[src/rtl/cdce62005_init_ctrl.sv]
// Power-up, configuration and PLL-lock supervision sequencer for the CDCE62005
// clock synthesizer; drives the enable of its SPI configuration block.
module cdce62005_init_ctrl #(
    parameter int POWERUP_CYCLES = 1000000,
    parameter int CFG_TIMEOUT    = 4000000,
    parameter int LOCK_TIMEOUT   = 1000000,
    parameter int LOCK_STABLE    = 10000,
    parameter int GAP_CYCLES     = 16,
    parameter int MAX_RETRY      = 3
) (
    input  logic       clk,
    input  logic       rst_n,
    input  logic       pll_lock,
    input  logic       cfg_finish,
    output logic       cfg_en,
    output logic       clk_ready,
    output logic       fail,
    output logic [3:0] retry_cnt,
    output logic [7:0] lock_loss_cnt,
    output logic [2:0] state
);

    typedef enum logic [2:0] {
        ST_POWERUP   = 3'd0,
        ST_CFG       = 3'd1,
        ST_LOCK_WAIT = 3'd2,
        ST_READY     = 3'd3,
        ST_GAP       = 3'd4,
        ST_FAIL      = 3'd5
    } state_t;

    localparam logic [31:0] POWERUP_LAST = 32'(POWERUP_CYCLES - 1);
    localparam logic [31:0] CFG_LAST     = 32'(CFG_TIMEOUT - 1);
    localparam logic [31:0] LOCK_LAST    = 32'(LOCK_TIMEOUT - 1);
    localparam logic [31:0] STABLE_LAST  = 32'(LOCK_STABLE - 1);
    localparam logic [31:0] GAP_LAST     = 32'(GAP_CYCLES - 1);
    localparam logic [3:0]  RETRY_LIMIT  = 4'(MAX_RETRY);

    state_t      state_r;
    logic [31:0] timer;
    logic [31:0] stable_cnt;
    logic        lock_meta;
    logic        lock_s;
    logic        lock_qualified;
    logic        retry_req;

    assign state = state_r;

    // PLL_LOCK is asynchronous to clk; only lock_s is used beyond this point.
    always_ff @(posedge clk or negedge rst_n) begin
        if (!rst_n) begin
            lock_meta <= 1'b0;
            lock_s    <= 1'b0;
        end else begin
            lock_meta <= pll_lock;
            lock_s    <= lock_meta;
        end
    end

    // Handshake with the config block: cfg_en is a level enable (low = held in
    // reset); cfg_finish is only acted on while in CFG, anywhere else it is ignored.
    assign lock_qualified = lock_s && (stable_cnt == STABLE_LAST);

    always_comb begin
        retry_req = 1'b0;
        case (state_r)
            ST_CFG:       retry_req = !cfg_finish && (timer == CFG_LAST);
            ST_LOCK_WAIT: retry_req = !lock_qualified && (timer == LOCK_LAST);
            ST_READY:     retry_req = !lock_s;
            default:      retry_req = 1'b0;
        endcase
    end

    always_ff @(posedge clk or negedge rst_n) begin
        if (!rst_n) begin
            state_r       <= ST_POWERUP;
            timer         <= '0;
            stable_cnt    <= '0;
            cfg_en        <= 1'b0;
            clk_ready     <= 1'b0;
            fail          <= 1'b0;
            retry_cnt     <= '0;
            lock_loss_cnt <= '0;
        end else begin
            timer <= timer + 32'd1;
            if (retry_req) begin
                // Retry is resolved in a single cycle from CFG, LOCK_WAIT or READY.
                timer     <= '0;
                cfg_en    <= 1'b0;
                clk_ready <= 1'b0;
                if (state_r == ST_READY && lock_loss_cnt != 8'hFF) begin
                    lock_loss_cnt <= lock_loss_cnt + 8'd1;
                end
                if (retry_cnt == RETRY_LIMIT) begin
                    fail    <= 1'b1;
                    state_r <= ST_FAIL;
                end else begin
                    retry_cnt <= retry_cnt + 4'd1;
                    state_r   <= ST_GAP;
                end
            end else begin
                case (state_r)
                    ST_POWERUP: begin
                        if (timer == POWERUP_LAST) begin
                            cfg_en  <= 1'b1;
                            timer   <= '0;
                            state_r <= ST_CFG;
                        end
                    end
                    ST_CFG: begin
                        if (cfg_finish) begin
                            stable_cnt <= '0;
                            timer      <= '0;
                            state_r    <= ST_LOCK_WAIT;
                        end
                    end
                    ST_LOCK_WAIT: begin
                        if (lock_s) begin
                            stable_cnt <= stable_cnt + 32'd1;
                        end else begin
                            stable_cnt <= '0;
                        end
                        if (lock_qualified) begin
                            clk_ready <= 1'b1;
                            timer     <= '0;
                            state_r   <= ST_READY;
                        end
                    end
                    ST_READY: begin
                        cfg_en <= 1'b1;
                    end
                    ST_GAP: begin
                        if (timer == GAP_LAST) begin
                            cfg_en  <= 1'b1;
                            timer   <= '0;
                            state_r <= ST_CFG;
                        end
                    end
                    ST_FAIL: begin
                        cfg_en    <= 1'b0;
                        clk_ready <= 1'b0;
                        fail      <= 1'b1;
                    end
                    default: begin
                        // Unreachable codes park in FAIL with the chip held off.
                        cfg_en    <= 1'b0;
                        clk_ready <= 1'b0;
                        fail      <= 1'b1;
                        timer     <= '0;
                        state_r   <= ST_FAIL;
                    end
                endcase
            end
        end
    end

endmodule

[config.mk]
export PLATFORM = ihp-sg13g2
export DESIGN_NAME = cdce62005_init_ctrl
export DESIGN_NICKNAME = d
export VERILOG_FILES = /design/src/rtl/cdce62005_init_ctrl.sv
export SDC_FILE = /design/constraint.sdc
export NUM_CORES = 1
export LEC_CHECK = 0
export ABC_AREA = 1
export ABC_CLOCK_PERIOD_IN_PS = 5100
export BUFFER_PORTS_ARGS = -buffer_cell sg13g2_buf_2
export CAP_MARGIN = 30
export CORE_MARGIN = 35
export CORE_UTILIZATION = 60
export DETAILED_ROUTE_END_ITERATION = 16
export PLACE_DENSITY_LB_ADDON = 0.05
export SLEW_MARGIN = 10
export SYNTH_ARGS = -nofsm -noshare
export SYNTH_HDL_FRONTEND = slang
export SYNTH_SLANG_ARGS = --single-unit
[constraint.sdc]
create_clock -name clk -period 5.1 [get_ports clk]
set_input_delay 0.765 -clock clk [delete_from_list [all_inputs] [get_ports clk]]
set_output_delay 0.765 -clock clk [all_outputs]
set_load 0.05 [all_outputs]
-- After elaboration in Yosys (flattened, before gate mapping)
Index checks and enable logic that the tools add are counted.
- flip-flop bits (word level): 84
- bits of input ports: 4
- logic and storage cells: 84
- $add $sub $neg: 4
- equal/unequal tests: 21
- muxes and demuxes: 27
- bitwise operators: 2
- reductions and logical operators: 20
- operators by type and width (operator ; number):
    $mux 32 ; 7
    $pmux 32 s5 ; 1
    $add 32x1->32 const B ; 2
    $pmux 32 s2 ; 1
    $eq 32x14->1 const B ; 1
    $eq 32x20->1 const B ; 1
    $eq 32x22->1 const B ; 1
    $eq 32x4->1 const B ; 1
    $mux 3 ; 5
    $pmux 3 s5 ; 1
    $ne 3x3->1 const B ; 4
    $ne 2x1->1 const B ; 5
    $mux 1 ; 9
    $add 8x1->8 const B ; 1
    $ne 8x8->1 const B ; 1
    $reduce_and 2->1 ; 4
    $eq 3x2->1 const B ; 2
    $eq 3x3->1 const B ; 2
    $reduce_and 3->1 ; 2
    $reduce_and 5->1 ; 1
    $reduce_or 5->1 ; 1
    $add 4x1->4 const B ; 1
    $eq 4x2->1 const B ; 1
    $logic_and 1x1->1 ; 4
    11 further kinds ; 15

-- Longest topological paths before layout
Gate-level depths: netlist of run 1.
- depth after elaboration: 7
- depth in mapped cells: 17
- gate-level depth less buffers: 17

-- Least setup slack after synthesis of run 1
No wires, ideal clock.
- path kind: input-to-reg
- start point: in cfg_finish
- end point: reg stable_cnt[29]
- setup time: 129 ps
- arrival: 1787 ps
- data required time: 4971 ps
- path slack: 3184 ps
- stages: 10
- path buffers: 2
- cells stage by stage: nand2b_1 > nor3_1 > nand4_1 > nand3_1 > nand2_1 > nand2_1 > buf_2 > nor2_1 > buf_2 > nor3_1
- word-level cells in the longest chain between the ends: 5
- elaborated cells between the ends (all ways): 6
- RTL lines (item ; line ; source):
    from (decl) ; 14 ; input logic cfg_finish,
    $logic_not 1->1 ; 67 ; ST_CFG: retry_req = !cfg_finish && (timer == CFG_LAST);
    $logic_and 1x1->1 ; 67 ;
    $pmux 1 s3 ; 66 ; case (state_r)
    $not 1->1 (no source line) ; -- ;
    $reduce_and 3->1 (no source line) * ; -- ;
    to (signal assigned) ; 119 ; stable_cnt <= stable_cnt + 32'd1;
    to (decl) ; 41 ; logic [31:0] stable_cnt;
Every way passes the cells marked *; elsewhere a longest branch is shown, timed or not.
A chain may end at the register's enable or synchronous reset.

-- Worst setup path in the final report of run 1
- start point: reg stable_cnt[11]
- end point: reg stable_cnt[22]
- word-level cells in the longest chain between the ends: 7
- elaborated cells between the ends (all ways): 10
- RTL lines (item):
    parallel branches: the longest is 7 deep, another holds $add 32x1->32
Several ways; the timed one is not identified.

==> impl.org, run 1 <==
** Routing
- Number of vias per cell after detailed routing :: 6.05
- Via count :: 3,414
- Antenna Violating Nets Remaining :: 0
- The final layout contains routed wiring with a total length of 12.1 mm.
- The pre-antenna-repair detailed-routing pass consisted of 4 iterations.
- After detailed routing, the average wire length per cell comes to 21.5 µm.
- Remaining DRCs :: 0
- The detailed router finished its first iteration with 165 violations.

** Status
- Status :: finished, violations left
- The final reports fail on max-fanout violations.

** Yosys
- Synthesis produced a netlist whose cell count is 506.
- In this run the cell area of the synthesized design comes to 0.00763 mm².
- Biggest area contributors in the synthesized netlist :: dfrbpq_1, nor3_1, nor2_1, inv_1, nand2_1
- Among all cell types in the netlist, the one instantiated most often is nor2_1.
- The number of different library cells used by synthesis comes to 25.
- Sequential cells were found to cover 53.9% of the synthesized design area.
- Post-synthesis average cell area :: 15.1 µm²
- Synth top cells by count :: nor2_1, dfrbpq_1, inv_1
- Counting flops and latches in the post-synthesis netlist gives 84.
- Summed over all instances, the cell type with the most area after synthesis is dfrbpq_1.
- Post-Syn Nets :: 510
- For this run, the number of Yosys warnings is 1.
- In the synthesized netlist the dominant register cell turns out to be dfrbpq_1.
- Fraction of post-synthesis cell area in the top cell type by area :: 53.9%

** Critical path
- Traced cell by cell, the critical path runs through nor4_1 > nand4_1 > nor3_1 > nor2_1 > nand2_1 > nand3_1 > nand2_1 > nand2_1 > nor2_1 > buf_1 > inv_1 > nand2_1 > a21oi_1.
- Critical Path End Type :: flip-flop
- CP most frequent cell :: nand2_1
- Family of cells with the greatest summed delay on the critical path :: simple AND/OR/NAND/NOR gates
- Maximum fanout along the worst path :: 8
- STA puts the critical path data required time at 5.32 ns.
- On the critical path, the stage with the largest delay is an instance of nor2_1.
- Max incr delay on CP :: 0.29 ns
- Startpoint class of the critical path :: flip-flop
- STA puts the critical path data arrival time at 2.53 ns.
- Setup Crit Path Kind :: flip-flop to flip-flop
- Together, buffers and inverters on the worst path number 2.

** Floorplanning
- The initial utilization of the core area, before any placement, comes to 62.0%.
- The core region is 0.0123 mm².
- In this run the horizontal extent of the chip is 183 µm.
- Tap insertion was completed with 0 tapcells.
- The die covers 0.0334 mm².
- Num rows :: 29
- Die extent in y :: 183 µm
- During I/O placement, the number of pins put on the boundary was 22.

** CTS
- TritonCTS buffer count :: 17
- Number of clock sinks :: 84
- Insertion delay to the later sink of the worst-skew pair :: 0.34 ns
- TritonCTS built the clock tree.
- No sink is reached through more buffers than the 2 on the longest clock path.
- CTS clock-pin slew for the worst setup and hold paths :: 0.04 ns
- Hold-fix buffers at CTS :: 0
- Post CTS Setup Buffer Count :: 0
- Number of instances resized during post-cts repair :: 0
- The tree is rooted in a buf_4.
- CTS H-tree depth :: 4

** Place
- Including well taps, the total number of placed cells is 535.
- Number of input and output port buffers inserted :: 21
- Summed over all nets, the half-perimeter wirelength after detailed placement is 9.46 mm.
- Final RePlAce weighted congestion :: 0.474

** Min path
- The worst hold path belongs to the class flip-flop to flip-flop.

** Global route
- Largest net degree at the start of global routing :: 17
- Vias in the first global route :: 3,438
- The number of antenna violations at the first check in global routing came to 0.
- Aggregate global routing overflow :: 0
- Wire length of the first global-routing pass :: 20.1 mm
- Global routing consumed, over all layers together, 5.03% of the routing resources.

** Power
- In this run, the combinational gates consume 0.9% of the power.
- Maximum vdd drop :: 4.23 mV
- Sequential cells account for 67.3% of the total power.
- Summed over all nets, the switching power comes to 182 µW.
- Clk pwr share :: 31.9%
- Net switching is 13.9% of the power.
- Cell-internal power :: 1.12 mW
- Cell area power density :: 157 mW/mm²
- Leakage power :: 282 nW

** STA
- Slew headroom :: 84.3%
- Number of slew-limit violations in the final report :: 0
- Worst-case hold slack :: 0.202 ns
- Measured slew at the worst slew-check pin :: 0.393 ns
- The clock arrives with 0.00348 ns of skew.
- Top achievable clock speed :: 432 MHz
- Unrepaired setup endpoints after global routing :: no
- Setup violations remaining at the end of the flow were counted as 0.
- Final TNS setup :: 0 ns
- The count of final hold-check violations came to 0.
- Number of max-fanout violations in the final report :: 1
- Min Tclk post-route :: 2.31 ns
- The final critical path takes up 45.4% of the cycle.

** Finish
- Layout cell share with drive strength beyond 1 :: 9.75%
- Area added between synthesis and finish :: 9.18%
- The repair_antennas step left the layout with diodes totalling 0.
- Final cell count without fillers :: 564
- For this run, the post-layout net count is 558.

** Job
- Across the run, the number of max-cap violations was 0.
sequential cells by signal, summed over array words and instances (netlist names):
name           cells
retry_cnt          4
stable_cnt        32
state              3
fail               1
cfg_en             1
lock_meta          1
timer             32
lock_s             1
clk_ready          1
lock_loss_cnt      8
cells in the final DEF, fill, tap and decap left out:
cell       n
nand2b_1   3
o21ai_1   19
a21oi_2    1
a21oi_1   15
buf_1     19
nand2_1   44
nor3_1    69
nand2_2    4
nor4_1    13
nor2_2     2
dfrbpq_1  84
nor2b_2    1
nor2b_1   15
buf_4      1
buf_8     16
nor2_1    86
xor2_1     2
nor3_2     9
and3_1     3
and2_1     9
xnor2_1    7
nand4_1   12
a21o_1     3
nand3_1   19
buf_2     21
nand3b_1   1
inv_1     86
per-stage QoR:
step                      utilization, %  total power [mW]  area, µm²  setup WS, ns
after floorplan                        -             0.889       7630          3.18
after global placement              63.9             0.900       7870          2.86
after detailed placement            63.9             0.900       7870          2.71
after CTS                           67.7              1.32       8330          2.78
after global routing                67.7              1.34       8330          2.49
final                               67.7              1.31       8330          2.79
worst register-to-register path: cells and delay by family (launching register included):
kind / cells / stage delay [ns]
and+or+nand+nor: 10 / 1.59
AOI/OAI and AO/OA: 1 / 0.04
DFF: 1 / 0.22
buffers and inverters: 2 / 0.35
final timing paths:
check	start	end	slack, ns	depth (start not counted)
min in group asynchronous	rst_n	stable_cnt[28]$_DFFE_PN0P_	0.65	1
max reg2reg	stable_cnt[11]$_DFFE_PN0P_	stable_cnt[22]$_DFFE_PN0P_	2.79	13
min reg2reg	lock_meta$_DFF_PN0_	lock_s$_DFF_PN0_	0.20	0
max in group asynchronous	rst_n	timer[2]$_DFF_PN0_	3.67	4
min	lock_meta$_DFF_PN0_	lock_s$_DFF_PN0_	0.20	0
max	stable_cnt[11]$_DFFE_PN0P_	stable_cnt[22]$_DFFE_PN0P_	2.79	13
power by group through the flow:
stage               Clock (mW)  Sequential, mW  Combinational (mW)
finish                   0.416           0.879              0.0113
global route             0.454           0.878              0.0127
detailed placement           0           0.888              0.0116
floorplan                    0           0.889            0.000429
global placement             0           0.888              0.0114
CTS                      0.428           0.879              0.0117
final cells by class:
class | count | area (µm²)
clock buffer | 17 | 392
clock inverter | 12 | 65.3
fill | 638 | 3980
inverter | 74 | 403
multi-input combinational | 337 | 3030
sequential | 84 | 4120
timing repair buffer | 40 | 328
logic make-up after synthesis:
logic type | Yosys count | share of synthesized area, %
buffers and inverters | 85 | 6.40
and+or+nand+nor | 290 | 33.2
DFF | 84 | 53.9
AOI/OAI and AO/OA | 38 | 4.73
xor gates and xnor gates | 9 | 1.71
routing by layer:
layer | part of all wire [%] | up-vias | routed length, µm | global-route usage (%)
Metal4 | 3.1 | 2 | 375 | 0
Metal3 | 45 | 72 | 5400 | 7.99
Metal5 | 0.24 | - | 29 | 0
Metal1 | - | 1832 | - | -
Metal2 | 52 | 1508 | 6310 | 12.6
(Power assumes the default switching activity.)
==> run 2: changes to the inputs <==
- ABC_AREA: 1 -> 0
- ABC_CLOCK_PERIOD_IN_PS: 5100 -> 1900
- CORE_UTILIZATION: 60 -> 55
- clock period: 5.1 -> 1.9 ns (I/O delays scaled with it)
==> impl.org, run 2 <==
** Status
- The flow ran to the end, but the final reports show violations.
- The checks that failed: max-fanout violations.

** Global route
- The overall routing resource usage came to 4.88% (-0.15 points).
- The number of global-route vias before repair was 3,501 (+1.8%).
- Wire length of the first global-routing pass :: 21.3 mm (+6.3%)
- The aggregate global routing overflow was 0 (unchanged).
- Largest net degree at the start of global routing :: 17 (unchanged)
- The number of antenna violations at the first check in global routing came to 0 (unchanged).

** Floorplanning
- The die outline width was 192 µm (+5.0%).
- The area enclosed by the die boundary is 0.0368 mm² (+10%).
- The core outline area was 0.0142 mm² (+16%).
- I/O Pins :: 22 (unchanged)
- The tap cell instance count was 0 (unchanged).
- The placement row count was 31 (+6.9%).
- The vertical extent of the die came to 192 µm (+5.0%).
- The initial core utilization is 57.4% (-4.6 points).

** Critical path
- Ordered list of cells on the worst path :: and4_1 > nand4_1 > or4_1 > a21oi_2 > buf_1 > nand4_1 > xor2_1 > nor2_1
- Setup Crit Path Kind :: flip-flop to flip-flop
- Worst path buffer plus inverter count :: 1 (-1)
- Startpoint class of the critical path :: flip-flop
- Max incr delay on CP :: 0.31 ns (+0.02 ns)
- Arrival time worst endpoint :: 1.95 ns (-0.58 ns)
- Family of cells with the greatest summed delay on the critical path :: simple AND/OR/NAND/NOR gates
- The maximum fanout count along the critical path came to 8 (unchanged).
- The critical path required time is 2.11 ns (-3.21 ns).
- Cell with the largest stage delay on the worst path :: or4_1
- The worst setup path is captured at a flip-flop.
- CP most frequent cell :: nand4_1

** Finish
- The final core utilization was 61.8% (-5.9 points).
- The number of inserted diodes came to 0 (unchanged).
- Leaving out fill and tap cells, the most frequent cell in the layout is dfrbpq_1.
- Area added between synthesis and finish :: 7.69%
- In the final layout, the registers with the most flip-flops are stable_cnt: 32 flops, timer: 32 flops, lock_loss_cnt: 8 flops.
- The number of nets in the layout was 542 (-2.9%).
- The proportion of layout cells with a drive suffix above 1 is 8.03% (-1.7 points).
- The top cell types in the final layout, fill and taps aside, are dfrbpq_1, nor2_1, buf_1.

** STA
- Final hold vios :: 0 (unchanged)
- The final number of setup-violating endpoints is 0 (unchanged).
- The share of the clock period used by the worst path came to 91.2% (+46 points).
- The slew of the pin with the lowest slew margin came to 0.372 ns (-0.0212 ns).
- The worst slew margin relative to its limit is 85.2% (+0.84 points).
- The time the final worst path needs with I/O delays and setup is 1.73 ns (-0.581 ns).
- The maximum achievable frequency was 577 MHz (+34%).
- Final worst clock skew :: 0.00774 ns (+0.00427 ns)
- Final TNS setup :: 0 ns (unchanged)
- The max-fanout violation count is 1 (unchanged).
- The max-slew violation total from the final report is 0 (unchanged).
- Worst-case hold slack :: 0.0391 ns (-0.163 ns)
- Setup repair after global routing left no endpoint under its margin.

** Yosys
- Yosys instantiated no cell more often than dfrbpq_1.
- The number of distinct library cell variants in the gate-level netlist after synthesis is 30 (+20%).
- The synthesized flop and latch total was 84 (unchanged).
- The total of warnings raised by yosys is 1 (unchanged).
- Fraction of post-synthesis cell area in the top cell type by area :: 50.4% (-3.5 points)
- The number of standard cells after synthesis came to 493 (-2.6%).
- Largest area contributor in the synthesized netlist :: dfrbpq_1
- The netlist area before placement is 0.00817 mm² (+7.0%).
- For this run, the leading register cell type out of synthesis is dfrbpq_1.
- The post-synth net total came to 497 (-2.5%).
- Synth top cells by count :: dfrbpq_1, nor2_1, xor2_1
- The post-synthesis average cell area is 16.6 µm² (+9.9%).
- Biggest area contributors in the synthesized netlist :: dfrbpq_1, nor2_1, xor2_1, xnor2_1, nand3_1
- Sequential element share of the synthesized area :: 50.4% (-3.5 points)

** Routing
- Number of DRC markers in iteration 0 :: 98 (-41%)
- Metal2 wire length :: 6.49 mm (+2.9%)
- The vias per cell is 6.29 (+4.0%).
- The first-pass iteration count of the detailed router was 5 (+1).
- The average routed wire per standard cell came to 23.7 µm (+10%).
- Post-detailed-routing wire length :: 13.0 mm (+7.4%)
- Via count :: 3,449 (+1.0%)
- Antenna Violating Nets Remaining :: 0 (unchanged)
- The routed length on Metal4 is 190 µm (-49%).
- Metal3 Routed Length :: 6.30 mm (+17%)
- Remaining DRCs :: 0 (unchanged)

** CTS
- The maximum root-to-sink buffer count is 2 (unchanged).
- Number of clock sinks :: 84 (unchanged)
- TritonCTS built the clock tree.
- The worst-skew pair later-pin latency came to 0.34 ns (about the same).
- Clock root buffer :: buf_4
- TritonCTS buffer count :: 17 (unchanged)
- Hold-fix buffers at CTS :: 0 (unchanged)
- The clock slew seen by the registers of the worst setup and hold paths is 0.04 ns (about the same).
- The maximum level of the CTS H-tree came to 4 (unchanged).

** Power
- Cell area power density :: 532 mW/mm² (+240%)
- The standby leakage power came to 380 nW (+35%).
- Cell-internal power :: 3.53 mW (+210%)
- Power dissipated by switching net loads :: 1.14 mW (+530%)
- Switching share of power :: 24.5% (+11 points)
- Maximum vdd drop :: 6.57 mV (+56%)
- The part of the total power dissipated in sequential elements came to 57.5% (-9.8 points).
- Clk pwr share :: 24.1% (-7.8 points)
- The part of the power in combinational logic was 18.4% (+18 points).

** Place
- The count of buffers inserted at the top-level ports is 21 (unchanged).
- The final weighted congestion in routability-driven placement was 0.492 (+3.8%).
- The half-perimeter wire length after placement came to 9.86 mm (+4.3%).

** Job
- The max-capacitance violation count is 0 (unchanged).

** Min path
- The tightest min-delay check is of the primary input to flip-flop type.
## run 2: area by class of cell
cell class                 instances  area, µm²
inverter                          17       92.5
clock inverter                    12       65.3
timing repair buffer              60        484
sequential                        84       4120
fill                             739       5440
multi-input combinational        358       3650
clock buffer                      17        392
## run 2: repair_timing
action,CTS,global route
gates resized for setup,0,1
setup endpoints to repair,0,24
setup buffers,0,2
## run 2: metrics by stage
step,power (mW),setup slack [ns],area (µm²),std cells
3_3_place_gp,3.55,0.159,8310,517
4_1_cts,4.70,0.0699,8770,546
5_1_grt,4.88,0.0150,8790,548
3_5_place_dp,3.57,0.0926,8310,517
2_1_floorplan,3.33,0.274,8170,493
6_report,4.68,0.167,8790,548
## run 2: worst paths after layout
kind | from | to | slack (ns) | depth (start not counted)
worst max-delay path | stable_cnt[1]$_DFFE_PN0P_ | stable_cnt[17]$_DFFE_PN0P_ | 0.17 | 8
worst min-delay path | pll_lock | lock_meta$_DFF_PN0_ | 0.04 | 1
worst max register to register | stable_cnt[1]$_DFFE_PN0P_ | stable_cnt[17]$_DFFE_PN0P_ | 0.17 | 8
worst min register to register | lock_meta$_DFF_PN0_ | lock_s$_DFF_PN0_ | 0.20 | 0
max in group asynchronous | rst_n | stable_cnt[25]$_DFFE_PN0P_ | 1.14 | 3
min in group asynchronous | rst_n | stable_cnt[12]$_DFFE_PN0P_ | 0.22 | 1
## run 2: layer usage
metal   global-route usage [%]  vias up  share of wire, %
Metal5                       0        -              0.18
Metal4                  0.0238        6               1.5
Metal3                    8.56       73                48
Metal2                    11.2     1532                50
Metal1                       -     1838                 -
## run 2: kinds of logic after synthesis
| family | count (synthesis) | synth area share, % |
|---|---|---|
| buf+inv | 51 | 5.04 |
| xor+xnor | 61 | 10.8 |
| flops | 84 | 50.4 |
| compound gates | 45 | 5.29 |
| mux | 3 | 0.667 |
| simple gates | 249 | 27.8 |
## run 2: power by group through the flow
stage	registers, mW	clock network [mW]	logic (mW)
after floorplan	2.82	0	0.516
after global placement	2.71	0	0.840
after detailed placement	2.72	0	0.850
after CTS	2.69	1.15	0.853
after global routing	2.70	1.22	0.951
final	2.69	1.13	0.860
==> run 3: changes to the inputs <==
- GPL_TIMING_DRIVEN: not set -> 0
==> impl.org, run 3 (synthesis gave the netlist of run 2 again) <==
** Status
- Status :: finished, violations left
- Violated checks :: max-fanout violations

** Critical path
- Ordered list of cells on the worst path :: and4_1 > buf_2 > and4_1 > buf_8 > and2_1 > nand4_1 > nand3_1 > buf_4 > buf_1 > nand3_1 > mux2_1
- The delay of the slowest cell on the worst path came to 0.21 ns (-0.10 ns).
- Critical Path End Type :: flip-flop
- Worst setup endpoint :: retry_cnt[2]$_DFFE_PN0P_
- Cell with the largest stage delay on the worst path :: dfrbpq_1
- Worst path required time :: 2.12 ns (about the same)
- Arrival time worst endpoint :: 2.02 ns (+0.07 ns)
- The critical path is of the flip-flop to flip-flop type.
- The critical path starts at timer[1]$_DFF_PN0_.
- The worst register-to-register path ends at retry_cnt[2]$_DFFE_PN0P_.
- The worst setup path is launched from a flip-flop.
- Worst reg2reg path depth :: 11 (+3)
- Broken down by cell family, the worst path's largest delay share belongs to simple AND/OR/NAND/NOR gates.
- Worst path buffer plus inverter count :: 4 (+3)
- The setup slack of the worst register-to-register path is 0.10 ns (-0.06 ns).
- Maximum fanout along the worst path :: 8 (unchanged)
- The worst register-to-register path begins at timer[1]$_DFF_PN0_.
- The cell depth of the worst setup path is 11 (+3).

** Power
- Total power draw :: 4.78 mW (+2.2%)
- The switching part of the total is 24.6% (+0.16 points).
- The ratio of total power to cell area is 521 mW/mm² (-2.0%).
- The worst vdd rail ir drop came to 8.43 mV (+28%).
- Reg power frac :: 55.8% (-1.7 points)
- The standby leakage power was 364 nW (-4.2%).
- The cell-internal power is 3.60 mW (+2.0%).
- Combinational cell fraction of total power :: 20.6% (+2.2 points)
- Power dissipated by switching net loads :: 1.18 mW (+2.9%)
- The proportion of power drawn by the clock network is 23.6% (-0.5 points).

** Min path
- Worst Hold Class :: primary input to flip-flop

** Floorplanning
- Tapcell count :: 0 (unchanged)
- Die W :: 192 µm (unchanged)
- Area enclosed by the die boundary :: 0.0368 mm² (unchanged)
- The vertical extent of the die is 192 µm (unchanged).
- Initial cell density of the core :: 57.4% (unchanged)
- The placement row count is 31 (unchanged).
- Total core area :: 0.0142 mm² (unchanged)
- I/O Pins :: 22 (unchanged)

** Global route
- Global Route Usage Sum :: 5.03% (+0.15 points)
- The pin count of the biggest net entering global routing was 17 (unchanged).
- The global-route wire length before repair came to 22.0 mm (+3.4%).
- The number of global-route vias before repair came to 3,659 (+4.5%).
- Aggregate global routing overflow :: 0 (unchanged)
- The number of antenna violations at the first check in global routing came to 0 (unchanged).

** STA
- Number of slew-limit violations in the final report :: 0 (unchanged)
- Tcrit/Tclk final :: 94.6% (+3.4 points)
- Number of max-fanout violations in the final report :: 1 (unchanged)
- The slew of the pin with the lowest slew margin came to 0.327 ns (-0.0451 ns).
- The final number of setup-violating endpoints came to 0 (unchanged).
- The maximum achievable frequency was 556 MHz (-3.5%).
- The time the final worst path needs with I/O delays and setup is 1.80 ns (+0.0637 ns).
- The worst path setup slack after routing was 0.103 ns (-0.0637 ns).
- Final hold vios :: 0 (unchanged)
- Final worst clock skew :: 0.00576 ns (-0.00199 ns)
- Slew headroom :: 87.0% (+1.8 points)

** Finish
- Most common cell after layout, fill and taps aside :: dfrbpq_1
- Most frequent cells in the layout :: dfrbpq_1, nor2_1, buf_1
- The area occupied by registers was 0.00412 mm² (about the same).
- The proportion of layout cells with a drive suffix above 1 is 12.3% (+4.3 points).
- Area of the multi-input gates :: 0.00368 mm² (+1.0%)
- Final cell count without fillers :: 576 (+5.1%)
- Utilization after layout :: 64.5% (+2.7 points)
- The fill cell instance count of the final layout is 707 (-4.3%).
- Net count, final :: 570 (+5.2%)
- Compared with the post-synthesis result, the final layout area differs by 12.3%.
- Largest regs :: stable_cnt: 32 flops, timer: 32 flops, lock_loss_cnt: 8 flops
- Diode insertion count for antenna repair :: 0 (unchanged)

** CTS
- Maximum clock path buffer count :: 2 (unchanged)
- Number of clock sinks :: 84 (unchanged)
- CTS clock-pin slew for the worst setup and hold paths :: 0.04 ns (about the same)
- The worst-skew pair later-pin latency came to 0.34 ns (about the same).
- Hold-fix buffers at CTS :: 0 (unchanged)
- TritonCTS buffer count :: 17 (unchanged)
- The root buffer cell chosen for the clock tree is buf_4.
- CTS H-tree depth :: 4 (unchanged)
- CTS tree :: built

** Routing
- DR WL Metal4 :: 149 µm (-22%)
- The length of routed Metal3 wiring is 6.32 mm (+0.38%).
- The number of DRC violations after detailed-routing iteration 0 came to 132 (+35%).
- Metal2 wire length :: 7.04 mm (+8.5%)
- The average routed wire per standard cell was 23.5 µm (-1.1%).
- Number of vias per cell after detailed routing :: 6.21 (-1.4%)
- The total vias in the final route is 3,575 (+3.7%).
- Top routing layer used :: Metal4
- The overall routed net length is 13.5 mm (+3.9%).
- The first-pass iteration count of the detailed router is 4 (-1).
- The number of remaining DRC errors is 0 (unchanged).
- The number of nets with antenna violations after routing came to 0 (unchanged).

** Place
- Sum of net half-perimeters after detailed placement :: 10.2 mm (+3.0%)
- Number of input and output port buffers inserted :: 21 (unchanged)
- The final weighted congestion in routability-driven placement came to 0.494 (+0.49%).
- The cell count after placement was 542 (+4.8%).
- The worst-case setup slack after placement came to -0.271 ns (-0.363 ns).

** Job
- Max-cap violation count :: 0 (unchanged)
[run 3: cell types whose count changed in the layout (fill, tap and decap cells not counted), sizes merged]
cell	previous run	this run
buf	77	105
[run 3: through the flow]
step	setup TNS [ns]	area (µm²)	hold WS (ns)
finish	0	9170	0.0362
global route	-0.00877	9170	0.00685
CTS	0	9070	0.0267
detailed placement	-4.23	8560	0.188
global placement	0	8360	0.184
floorplan	0	8170	0.184
[run 3: power groups by stage]
stage               clock network (mW)  registers [mW]  logic [mW]
global route                      1.22            2.68        1.08
detailed placement                   0            2.69       0.949
global placement                     0            2.69       0.885
CTS                               1.15            2.67       0.970
finish                            1.13            2.67       0.985
floorplan                            0            2.82       0.516
[run 3: metal layers]
layer	global-route usage [%]	up-vias
Metal3	8.42	46
Metal4	0.0595	0
Metal2	12.0	1634
Metal1	-	1895
Metal5	0	-
[run 3: what timing repair did]
action	CTS	global route
pin swaps	3	9
setup buffers	2	6
endpoints found under the setup margin	46	56
gates resized for setup	9	13
[run 3: worst reg2reg max path: stages (launching register included)]
cell and delay, ns:
dfrbpq_1 0.21, and4_1 0.16, buf_2 0.09, and4_1 0.20
buf_8 0.10, and2_1 0.12, nand4_1 0.17, nand3_1 0.08
buf_4 0.10, buf_1 0.16, nand3_1 0.13, mux2_1 0.15
[run 3: worst min path at each step]
stage | from | end | slack, ns | cells past startpoint
after global routing | pll_lock | lock_meta$_DFF_PN0_ | 0.007 | 1
final | pll_lock | lock_meta$_DFF_PN0_ | 0.04 | 1
after detailed placement | lock_meta$_DFF_PN0_ | lock_s$_DFF_PN0_ | 0.19 | 0
after floorplan | lock_meta$_DFF_PN0_ | lock_s$_DFF_PN0_ | 0.18 | 0
after CTS | pll_lock | lock_meta$_DFF_PN0_ | 0.03 | 1
after global placement | lock_meta$_DFF_PN0_ | lock_s$_DFF_PN0_ | 0.18 | 0
[run 3: area by class of cell]
type                            count  share of cell area, %
Clock inverter                     12                  0.712
Sequential cell                    84                   44.9
Clock buffer                       17                   4.27
Buffer                             31                   3.38
Timing Repair Buffer               57                   5.58
Multi-Input combinational cell    358                   40.2
Inverter                           17                   1.01
